$ cat config.mk
export PLATFORM = asap7
export DESIGN_NAME = monkey_anim_ctrl
export DESIGN_NICKNAME = d
export VERILOG_FILES = /design/src/rtl/monkey_anim_ctrl.sv
export SDC_FILE = /design/constraint.sdc
export NUM_CORES = 1
export LEC_CHECK = 0
export ABC_AREA = 1
export BUFFER_PORTS_ARGS = -buffer_cell BUFx2_ASAP7_75t_R
export CORE_ASPECT_RATIO = 0.6
export CORE_MARGIN = 2
export CORE_UTILIZATION = 55
export CORNER = TC
export CTS_BUF_LIST = BUFx4_ASAP7_75t_R BUFx8_ASAP7_75t_R BUFx16f_ASAP7_75t_R
export DETAILED_ROUTE_END_ITERATION = 16
export GPL_ROUTABILITY_DRIVEN = 1
export PLACE_DENSITY = 0.77
export RECOVER_POWER = 100
export SLEW_MARGIN = 20
export SYNTH_ARGS = -nofsm -noshare
export SYNTH_HDL_FRONTEND = slang
export SYNTH_SLANG_ARGS = --single-unit
export TNS_END_PERCENT = 30
$ cat constraint.sdc
# times in ps, capacitances in fF
create_clock -name clk -period 647 [get_ports clk]
set_clock_uncertainty 5 [all_clocks]
set_input_delay 0 -clock clk [delete_from_list [all_inputs] [get_ports clk]]
set_output_delay 0 -clock clk [all_outputs]
set_load 0.5 [all_outputs]
$ cat src/rtl/monkey_anim_ctrl.sv
// Frame-synchronous animation sequencer: eye blink FSM, arm wave and frame counter.
// All state advances only on frame_start so the colour datapath never sees a mid-frame change.
module monkey_anim_ctrl #(
    parameter int BLINK_PERIOD   = 120,
    parameter int BLINK_FRAMES   = 6,
    parameter int REFRACT_FRAMES = 2,
    parameter int ARM_MAX        = 30
) (
    input  logic       clk,
    input  logic       rst_n,
    input  logic       frame_start,
    input  logic       cfg_pause,
    input  logic [1:0] cfg_speed,
    input  logic       blink_req,
    output logic       blink,
    output logic       wave_phase,
    output logic [5:0] arm_offset,
    output logic [7:0] frame_cnt,
    output logic       blink_pending
);

    typedef enum logic [1:0] {
        ST_OPEN    = 2'd0,
        ST_CLOSED  = 2'd1,
        ST_REFRACT = 2'd2
    } state_t;

    localparam logic [7:0] OPEN_LAST    = 8'(BLINK_PERIOD - 1);
    localparam logic [7:0] CLOSED_LAST  = 8'(BLINK_FRAMES - 1);
    localparam logic [7:0] REFRACT_LAST = 8'(REFRACT_FRAMES - 1);
    localparam logic [6:0] ARM_MAX7     = 7'(ARM_MAX);
    localparam logic [5:0] ARM_MAX6     = 6'(ARM_MAX);

    state_t     state_q, state_d;
    logic [7:0] timer_q, timer_d;
    logic       blink_q, blink_d;
    logic       phase_q, phase_d;
    logic [5:0] arm_q, arm_d;
    logic [7:0] frame_cnt_q, frame_cnt_d;
    logic       pending_q, pending_d;

    logic       advance;
    logic       enter_closed;
    logic [5:0] step;
    logic [6:0] arm_sum;

    assign advance = frame_start && !cfg_pause;
    assign step    = {4'b0, cfg_speed} + 6'd1;
    assign arm_sum = {1'b0, arm_q} + {1'b0, step};

    // A request coincident with the OPEN->CLOSED edge is consumed by it.
    assign enter_closed = advance && (state_q == ST_OPEN) &&
                          (pending_q || blink_req || timer_q == OPEN_LAST);

    always_comb begin
        state_d     = state_q;
        timer_d     = timer_q;
        phase_d     = phase_q;
        arm_d       = arm_q;
        frame_cnt_d = frame_start ? frame_cnt_q + 8'd1 : frame_cnt_q;
        pending_d   = enter_closed ? 1'b0 : (blink_req ? 1'b1 : pending_q);

        if (advance) begin
            case (state_q)
                ST_OPEN: begin
                    if (enter_closed) begin
                        state_d = ST_CLOSED;
                        timer_d = 8'd0;
                    end else begin
                        timer_d = timer_q + 8'd1;
                    end
                end
                ST_CLOSED: begin
                    if (timer_q == CLOSED_LAST) begin
                        state_d = ST_REFRACT;
                        timer_d = 8'd0;
                    end else begin
                        timer_d = timer_q + 8'd1;
                    end
                end
                ST_REFRACT: begin
                    if (timer_q == REFRACT_LAST) begin
                        state_d = ST_OPEN;
                        timer_d = 8'd0;
                    end else begin
                        timer_d = timer_q + 8'd1;
                    end
                end
                default: begin
                    state_d = ST_OPEN;
                    timer_d = 8'd0;
                end
            endcase

            // Saturate at both ends so the offset never wraps.
            if (!phase_q) begin
                if (arm_sum >= ARM_MAX7) begin
                    arm_d   = ARM_MAX6;
                    phase_d = 1'b1;
                end else begin
                    arm_d = arm_sum[5:0];
                end
            end else begin
                if (arm_q <= step) begin
                    arm_d   = 6'd0;
                    phase_d = 1'b0;
                end else begin
                    arm_d = arm_q - step;
                end
            end
        end

        blink_d = (state_d == ST_CLOSED);
    end

    always_ff @(posedge clk or negedge rst_n) begin
        if (!rst_n) begin
            state_q     <= ST_OPEN;
            timer_q     <= 8'd0;
            blink_q     <= 1'b0;
            phase_q     <= 1'b0;
            arm_q       <= 6'd0;
            frame_cnt_q <= 8'd0;
            pending_q   <= 1'b0;
        end else begin
            state_q     <= state_d;
            timer_q     <= timer_d;
            blink_q     <= blink_d;
            phase_q     <= phase_d;
            arm_q       <= arm_d;
            frame_cnt_q <= frame_cnt_d;
            pending_q   <= pending_d;
        end
    end

    assign blink         = blink_q;
    assign wave_phase    = phase_q;
    assign arm_offset    = arm_q;
    assign frame_cnt     = frame_cnt_q;
    assign blink_pending = pending_q;

endmodule

==> results of run 1 <==
[report_power, final]
group          total, mW  internal [mW]  switching, mW  leakage (nW)
Combinational      0.151         0.0675         0.0831          16.4
Sequential        0.0899         0.0689         0.0210          4.68
Clock             0.0238        0.00890         0.0149         0.409
[critical path, stage by stage, from the launching register on]
cell         delay [ps]
DFFASRHQNx1          77
INVx1                23
NOR2x1               17
FAx1                 23
INVx1                19
FAx1                 34
NOR2x1               27
INVx1                21
OAI21x1              13
AND2x2               23
NOR2x1               25
AOI21x1              17
AOI21x1              16
[kinds of logic after synthesis]
family,synth area share [%]
other,0.153
xor gates and xnor gates,11.3
AOI/OAI and AO/OA,22.1
and+or+nand+nor,20.7
buffers and inverters,7.61
adders and majority gates,2.15
DFF,35.9
[placed cells by master (no fill, tap or decap)]
| cell type | n |
|---|---|
| AND2x2 | 8 |
| AND3x1 | 1 |
| AO21x1 | 9 |
| AOI21x1 | 21 |
| AOI22x1 | 1 |
| BUFx2 | 33 |
| BUFx4 | 3 |
| DFFASRHQNx1 | 27 |
| FAx1 | 3 |
| INVx1 | 35 |
| INVx2 | 1 |
| NAND2x1 | 21 |
| NAND3x1 | 3 |
| NOR2x1 | 23 |
| NOR3x1 | 2 |
| OA21x2 | 5 |
| OA22x2 | 1 |
| OAI21x1 | 17 |
| OAI22x1 | 2 |
| OR3x1 | 3 |
| OR4x1 | 1 |
| OR5x1 | 1 |
| TIEHIx1 | 27 |
| XNOR2x2 | 3 |
| XOR2x1 | 2 |
| XOR2x2 | 15 |
[final cells by class]
type | instances | area (sq um)
clock buffer | 3 | 0.306
clock inverter | 1 | 0.0583
fill | 312 | 16.9
inverter | 35 | 1.53
multi-input combinational | 142 | 16.1
sequential | 27 | 10.2
tap | 40 | 1.17
tie | 27 | 1.18
timing repair buffer | 33 | 2.41
[stage by stage]
step / area [sq um] / hold WS (ps) / setup slack, ps / util (%)
finish: 33.0 / 0.0248 / 288 / 66.1
global route: 33.0 / 2.15 / 272 / 66.1
CTS: 33.0 / 0.0958 / 289 / 66.2
detailed placement: 31.9 / 18.5 / 288 / 64.0
global placement: 31.9 / 18.8 / 294 / 64.0
floorplan: 29.7 / -26.2 / 312 / -
[how the worst min path moves through the flow]
stage	endpoint	slack (ps)	start	depth (start not counted)
3_3_place_gp	timer_q[7]	19	rst_n	1
4_1_cts	timer_q[2]	0.1	cfg_pause	5
5_1_grt	timer_q[3]	2	cfg_pause	5
2_1_floorplan	arm_offset[0]	-26	rst_n	0
3_5_place_dp	timer_q[7]	19	rst_n	1
6_report	timer_q[3]	0.02	cfg_pause	5
[layer usage]
metal | share of wire, % | global-route usage, % | up-vias
M1 | - | - | 744
M2 | 43 | 13.1 | 1045
M3 | 43 | 8.50 | 105
M4 | 11 | 1.75 | 16
M5 | 2.8 | 0.995 | 0
M6 | 0 | 0 | 0
M7 | 0 | 0 | -
[sequential cells by signal, indices dropped and copies added (netlist names)]
register       flops
frame_cnt          8
timer_q            8
arm_offset         6
state_q            2
blink              1
blink_pending      1
wave_phase         1
==> flow_metrics.tcl, run 1 <==
set metrics [dict create \
    path_class "reg2reg" \
    synth.largest_area_cell "DFFASRHQNx1" \
    power_density_nw_per_um2 8020 \
    htree_levels 1 \
    drtPass1Iterations 2 \
    yosys.cell_count.top_type "INVx1" \
    gr-total-overflow 0 \
    cts_resized 0 \
    clk_latency_ps 56 \
    fin_crit_sh_pct 55.5 \
    fin_total_pwr_mw 0.264 \
    grt_pass1_wl_microns 840 \
    die-width_microns 13.3 \
    first_iter_violations 43 \
    cts_buffers 3 \
    core_sq_um 49.9 \
    syn-cell-area_sq_um 28.5 \
    cts_sinks 27 \
    diodes 0 \
    crit_path_start_kind "flip-flop" \
    grt_max_degree 28 \
    ys_seq_area_share_pct 35.9 \
    ctsHoldBuffers 10 \
    holdCritPathClass "in2reg" \
    synth_area_per_cell_sq_um 0.135 \
    stdcell_count 308 \
    post-route-drc-count 0 \
    synthArstFlopShare_pct 100 \
    rsz0062_at_grt "false" \
    synthTopCellsByCount "INVx1, DFFASRHQNx1, NOR2x1" \
    cts_buffer_depth 2 \
    hold_violations 0 \
    fin_nets 279 \
    cts_tree "built" \
    status "completed" \
    wl_m3_microns 216 \
    setup_violations 0 \
    maxCapViolations 0 \
    r2r_cells 12 \
    end_kind "flip-flop" \
    max_slew_margin_pct 48.9 \
    wl_m4_microns 53 \
    dp_hpwl_microns 407 \
    synth_top_area_share_pct 35.9 \
    ys_ff_latch 27 \
    netlist_instances 212 \
    cp-startpoint "arm_offset[0]" \
    die_area_sq_um 127 \
    path_max_fanout 4 \
    vias 1910 \
    rows 20 \
    gp_congestion 0.546 \
    track_usage_pct 4.98 \
    vias_per_cell 6.20 \
    io_buffers 23 \
    fmax_mhz 2780 \
    wire_per_inst_microns 1.62 \
    drv_slew 0 \
    cts-root-buf "BUFx4" \
    synth_warnings 1 \
    cp.required_ps 679 \
    area_delta_synth_final_pct 15.5 \
    pin_count 24 \
    first_global_vias 1680 \
    wl_microns 498 \
    ys.flop_type "DFFASRHQNx1" \
    start_util_pct 57.2 \
    layout-drive-gt1-share_pct 25.7 \
    synthTopCellsByArea "DFFASRHQNx1, AOI21x1, XOR2x2" \
    power.leakage_nw 21.5 \
    tightest_slew_ps 164 \
    crit_arrival_ps 391 \
    endpoint "arm_offset[4]" \
    r2r-start "arm_offset[0]" \
    reg2reg_to "arm_offset[4]" \
    m2_length_microns 213 \
    period_needed_ps 359 \
    setup_tns_ps 0 \
    clk_pin_slew_ps 29 \
    r2r_slack_ps 288 \
    synth_cell_type_count 27 \
    place_inst 294 \
    die_h_microns 9.58 \
    antenna_left 0 \
    ir_drop_mv 2.69 \
    postCtsSetupBuffers 0 \
]
No activity file was read; power rests on OpenSTA's default activity.
==> run 2: changes to the inputs <==
==> constraint.sdc (replaced) <==
# times in ps, capacitances in fF
create_clock -name clk -period 340 [get_ports clk]
set_clock_uncertainty 5 [all_clocks]
set_input_delay 0 -clock clk [delete_from_list [all_inputs] [get_ports clk]]
set_output_delay 0 -clock clk [all_outputs]
set_load 0.5 [all_outputs]
==> flow_metrics.tcl, run 2 (synthesized netlist as in run 1, its figures left out) <==
set metrics [dict create \
    status "finished with violations" \
    violations "hold timing" \
    final_cell_mix "BUFx2, INVx1, DFFASRHQNx1, TIEHIx1, NOR2x1" \
    stdcell_count 314 \
    holdCritPathClass "in2async" \
    crit_path_top_delay_cell "DFFASRHQNx1" \
    cts_tree "built" \
    vias_per_cell 6.12 \
    diodes 0 \
    first_iter_violations 71 \
    m2_length_microns 217 \
    cts_buffers 3 \
    tightest_slew_ps 116 \
    ir_drop_mv 4.54 \
    cts-root-buf "BUFx4" \
    wire_per_inst_microns 1.58 \
    gr-total-overflow 0 \
    place_inst 299 \
    area_delta_synth_final_pct 18.0 \
    crit_family "simple AND/OR/NAND/NOR gates" \
    rsz0062_at_grt "false" \
    vias 1922 \
    fin_total_pwr_mw 0.514 \
    layout_commonest_cell "BUFx2" \
    clk_pin_slew_ps 28 \
    power.leakage_nw 22.6 \
    layout-drive-gt1-share_pct 28.8 \
    fin_crit_sh_pct 95.1 \
    wl_m3_microns 209 \
    gp_congestion 0.558 \
    die_h_microns 9.58 \
    clk_latency_ps 55 \
    hold_violations 2 \
    max_slew_margin_pct 63.8 \
    path_class "reg2reg" \
    power_density_nw_per_um2 15300 \
    wl_m4_microns 53 \
    drv_slew 0 \
    grt_max_degree 28 \
    end_kind "flip-flop" \
    grt_pass1_wl_microns 821 \
    worst-path-buf-inv 3 \
    path_max_fanout 4 \
    antenna_left 0 \
    fmax_mhz 3090 \
    fill_cells 285 \
    cts_sinks 27 \
    dp_hpwl_microns 405 \
    die-width_microns 13.3 \
    first_global_vias 1698 \
    cts_buffer_depth 2 \
    holdWs_ps -0.0979 \
    pin_count 24 \
    drtPass1Iterations 3 \
    period_needed_ps 323 \
    fin_nets 285 \
    maxCapViolations 0 \
    core_sq_um 49.9 \
    die_area_sq_um 127 \
    io_buffers 23 \
    setup_tns_ps 0 \
    track_usage_pct 4.99 \
    start_util_pct 57.2 \
    path_cells "INVx1, NOR2x1, FAx1, INVx1, FAx1, NOR2x1, INVx2, OAI21x1, AND2x4, NOR2x2, AOI21x1, AOI21x1" \
    htree_levels 1 \
    post-route-drc-count 0 \
    rows 20 \
    cp.required_ps 373 \
    setup_violations 0 \
    wl_microns 496 \
    crit_arrival_ps 357 \
    crit_path_start_kind "flip-flop" \
    max_stage_delay_ps 64 \
]
run 2: cell count changes in the layout (fill, tap and decap cells not counted), sizes merged:
| cell | before | now |
|---|---|---|
| BUF | 36 | 42 |
run 2: worst paths after layout:
check / startpoint / end / slack, ps / cells after the start
max in group asynchronous: rst_n / timer_q[2] / 301 / 4
max reg2reg: arm_offset[0] / arm_offset[4] / 17 / 12
max: arm_offset[0] / arm_offset[4] / 17 / 12
min: rst_n / timer_q[6] / -0.1 / 4
min reg2reg: timer_q[4] / timer_q[4] / 56 / 1
min in group clk: blink_req / timer_q[0] / 5 / 6
run 2: area by class of cell:
type	instances	area, sq um	area share [%]
Clock buffer	3	0.306	0.909
Clock inverter	1	0.0583	0.173
Inverter	35	1.56	4.63
Multi-Input combinational cell	142	16.3	48.3
Sequential cell	27	10.2	30.4
Tap cell	40	1.17	3.46
Tie cell	27	1.18	3.51
Timing Repair Buffer	39	2.92	8.66
run 2: power breakdown:
group	internal [mW]	leakage (nW)	switching, mW	total, mW
Clock	0.0169	0.409	0.0280	0.0449
Sequential	0.131	4.68	0.0351	0.166
Combinational	0.137	17.5	0.166	0.303
Total	0.285	22.6	0.229	0.514
run 2: metal layers:
layer,share of wire [%],global-route usage [%],vias to the layer above
M7,0,0,-
M6,0,0,0
M5,3.0,1.23,0
M4,11,2.15,16
M3,42,8.25,97
M2,44,12.8,1053
M1,-,-,756
run 2: worst register-to-register path: cells and delay by family (launching register included):
family                     cells  stage delay, ps
and+or+nand+nor                4              81
DFF                            1              64
adders and majority gates      2              58
buffers and inverters          3              53
AOI/OAI and AO/OA              3              46
run 2: repair_timing:
action / in CTS / in global routing
setup buffers: 0 / 1
hold endpoints to repair: 42 / 0
gates resized for setup: 0 / 4
hold buffers: 10 / 0
endpoints found under the setup margin: 0 / 5
run 2: stage by stage:
| step | instance area, sq um | worst slack [ps] | util, % | hold slack [ps] |
|---|---|---|---|---|
| after CTS | 33.4 | 6.89 | 67.0 | 1.16 |
| final | 33.7 | 16.7 | 67.5 | -0.0979 |
| after global placement | 32.3 | 13.7 | 64.9 | 18.7 |
| after detailed placement | 32.3 | 6.92 | 64.9 | 18.3 |
| after floorplan | 29.7 | 4.83 | - | -26.2 |
| after global routing | 33.7 | 0.216 | 67.5 | 2.55 |
==> run 3: changes to the inputs <==
--- a/config.mk
+++ b/config.mk
@@ -14,8 +14,9 @@
 export CTS_BUF_LIST = BUFx4_ASAP7_75t_R BUFx8_ASAP7_75t_R BUFx16f_ASAP7_75t_R
 export DETAILED_ROUTE_END_ITERATION = 16
 export GPL_ROUTABILITY_DRIVEN = 1
-export PLACE_DENSITY = 0.77
-export RECOVER_POWER = 100
+export GPL_TIMING_DRIVEN = 0
+export PLACE_DENSITY_LB_ADDON = 0.15
+export RECOVER_POWER = 25
 export SLEW_MARGIN = 20
 export SYNTH_ARGS = -nofsm -noshare
 export SYNTH_HDL_FRONTEND = slang
==> flow_metrics.tcl, run 3 (synthesized netlist as in run 1, its figures left out) <==
set metrics [dict create \
    holdWs_ps -0.0423 \
    layout_setup_ws_ps 5.52 \
    end_kind "flip-flop" \
    seq_area_sq_um 10.2 \
    fin_crit_sh_pct 98.4 \
    layout_commonest_cell "BUFx2" \
    crit_path_start_kind "flip-flop" \
    vias 1985 \
    gr-total-overflow 0 \
    cp.required_ps 372 \
    rsz0062_at_grt "true" \
    start_util_pct 57.2 \
    htree_levels 1 \
    diodes 0 \
    holdCritPathClass "in2reg" \
    first_iter_violations 68 \
    violations "hold timing" \
    cts_buffers 3 \
    worst-path-buf-inv 3 \
    cts_tree "built" \
    fin_nets 289 \
    power_density_nw_per_um2 15400 \
    tightest_slew_ps 116 \
    pin_count 24 \
    power.leakage_nw 23.3 \
    fill_cells 283 \
    period_needed_ps 334 \
    crit_cells 12 \
    track_usage_pct 5.09 \
    status "finished with violations" \
    r2r_cells 12 \
    clk_pin_slew_ps 29 \
    cts-root-buf "BUFx4" \
    path_class "reg2reg" \
    multiInputGateArea_sq_um 16.3 \
    cts_buffer_depth 2 \
    crit_family "simple AND/OR/NAND/NOR gates" \
    layout-drive-gt1-share_pct 30.2 \
    path_max_fanout 4 \
    maxCapViolations 0 \
    fin_area_sq_um 34.1 \
    setup_violations 0 \
    die_h_microns 9.58 \
    first_global_vias 1761 \
    final_cell_mix "BUFx2, INVx1, DFFASRHQNx1, TIEHIx1, NOR2x1" \
    ir_drop_mv 4.91 \
    final_core_util_pct 68.5 \
    m2_length_microns 223 \
    crit_path_top_delay_cell "DFFASRHQNx1" \
    cts_sinks 27 \
    grt_max_degree 28 \
    vias_per_cell 6.24 \
    dp_hpwl_microns 411 \
    dpl-instance-area_sq_um 32.4 \
    area_delta_synth_final_pct 19.6 \
    post-route-drc-count 0 \
    wire_per_inst_microns 1.59 \
    die-width_microns 13.3 \
    fmax_mhz 2990 \
    wl_m4_microns 63 \
    antenna_left 0 \
    wl_microns 506 \
    max_slew_margin_pct 63.7 \
    hold_violations 1 \
    drv_slew 0 \
    fin_total_pwr_mw 0.524 \
    whs_path_depth 5 \
    dpl_worst_slack_ps -29.3 \
    core_sq_um 49.9 \
    crit_arrival_ps 366 \
    grt_pass1_wl_microns 852 \
    clk_latency_ps 55 \
    gp_congestion 0.585 \
    io_buffers 21 \
    max_stage_delay_ps 66 \
    rows 20 \
    wl_m3_microns 208 \
    path_cells "INVx1, NOR2x1, FAx1, INVx1, FAx1, NOR2x1, INVx2, OAI21x1, AND2x4, NOR2x2, AOI21x1, AOI21x1" \
    setup_tns_ps 0 \
    die_area_sq_um 127 \
    drtPass1Iterations 3 \
]
## run 3: timing repair
action                     4_1_cts  5_1_grt
gates resized for setup          3        1
setup buffers                    3        2
pin swaps                        2        2
setup endpoints to repair        6        6
hold buffers                    10        0
hold endpoints to repair        39        0
## run 3: where the power goes
part	leakage [nW]	internal [mW]	total, mW	switching [mW]
sequential	4.68	0.131	0.159	0.0278
clock	0.477	0.0213	0.0480	0.0267
combinational	18.1	0.142	0.317	0.175
total	23.3	0.294	0.524	0.230
## run 3: through the flow
stage	hold slack [ps]	std cells
after floorplan	-26.2	238
after global placement	18.2	299
after detailed placement	18.5	299
after CTS	1.57	316
after global routing	0.999	318
final	-0.0423	318
## run 3: worst paths after layout
check                               from       endpoint  slack (ps)
max reg2reg                arm_offset[0]  arm_offset[3]           6
max                        arm_offset[0]  arm_offset[3]           6
min in group asynchronous          rst_n  blink_pending         0.8
min                            cfg_pause  arm_offset[0]       -0.04
max in group asynchronous          rst_n     timer_q[2]         300
min reg2reg                   timer_q[4]     timer_q[4]          59
## run 3: tightest hold or removal path, stage by stage
cell and delay, ps:
BUFx2 15, BUFx2 19, INVx1 15, AO21x1 21
OAI21x1 8
## run 3: metal layers
metal	global-route usage [%]	vias up	part of all wire, %
M4	2.03	13	12
M7	0	-	0
M5	0.896	0	2.0
M6	0	0	0
M3	8.64	105	41
M2	13.3	1106	44
M1	-	761	-
## run 3: cell type report
type | instances | area share [%]
Buffer | 7 | 1.79
Clock buffer | 4 | 1.20
Inverter | 35 | 4.61
Multi-Input combinational cell | 142 | 47.6
Sequential cell | 27 | 30.0
Tap cell | 40 | 3.42
Tie cell | 27 | 3.46
Timing Repair Buffer | 36 | 7.90
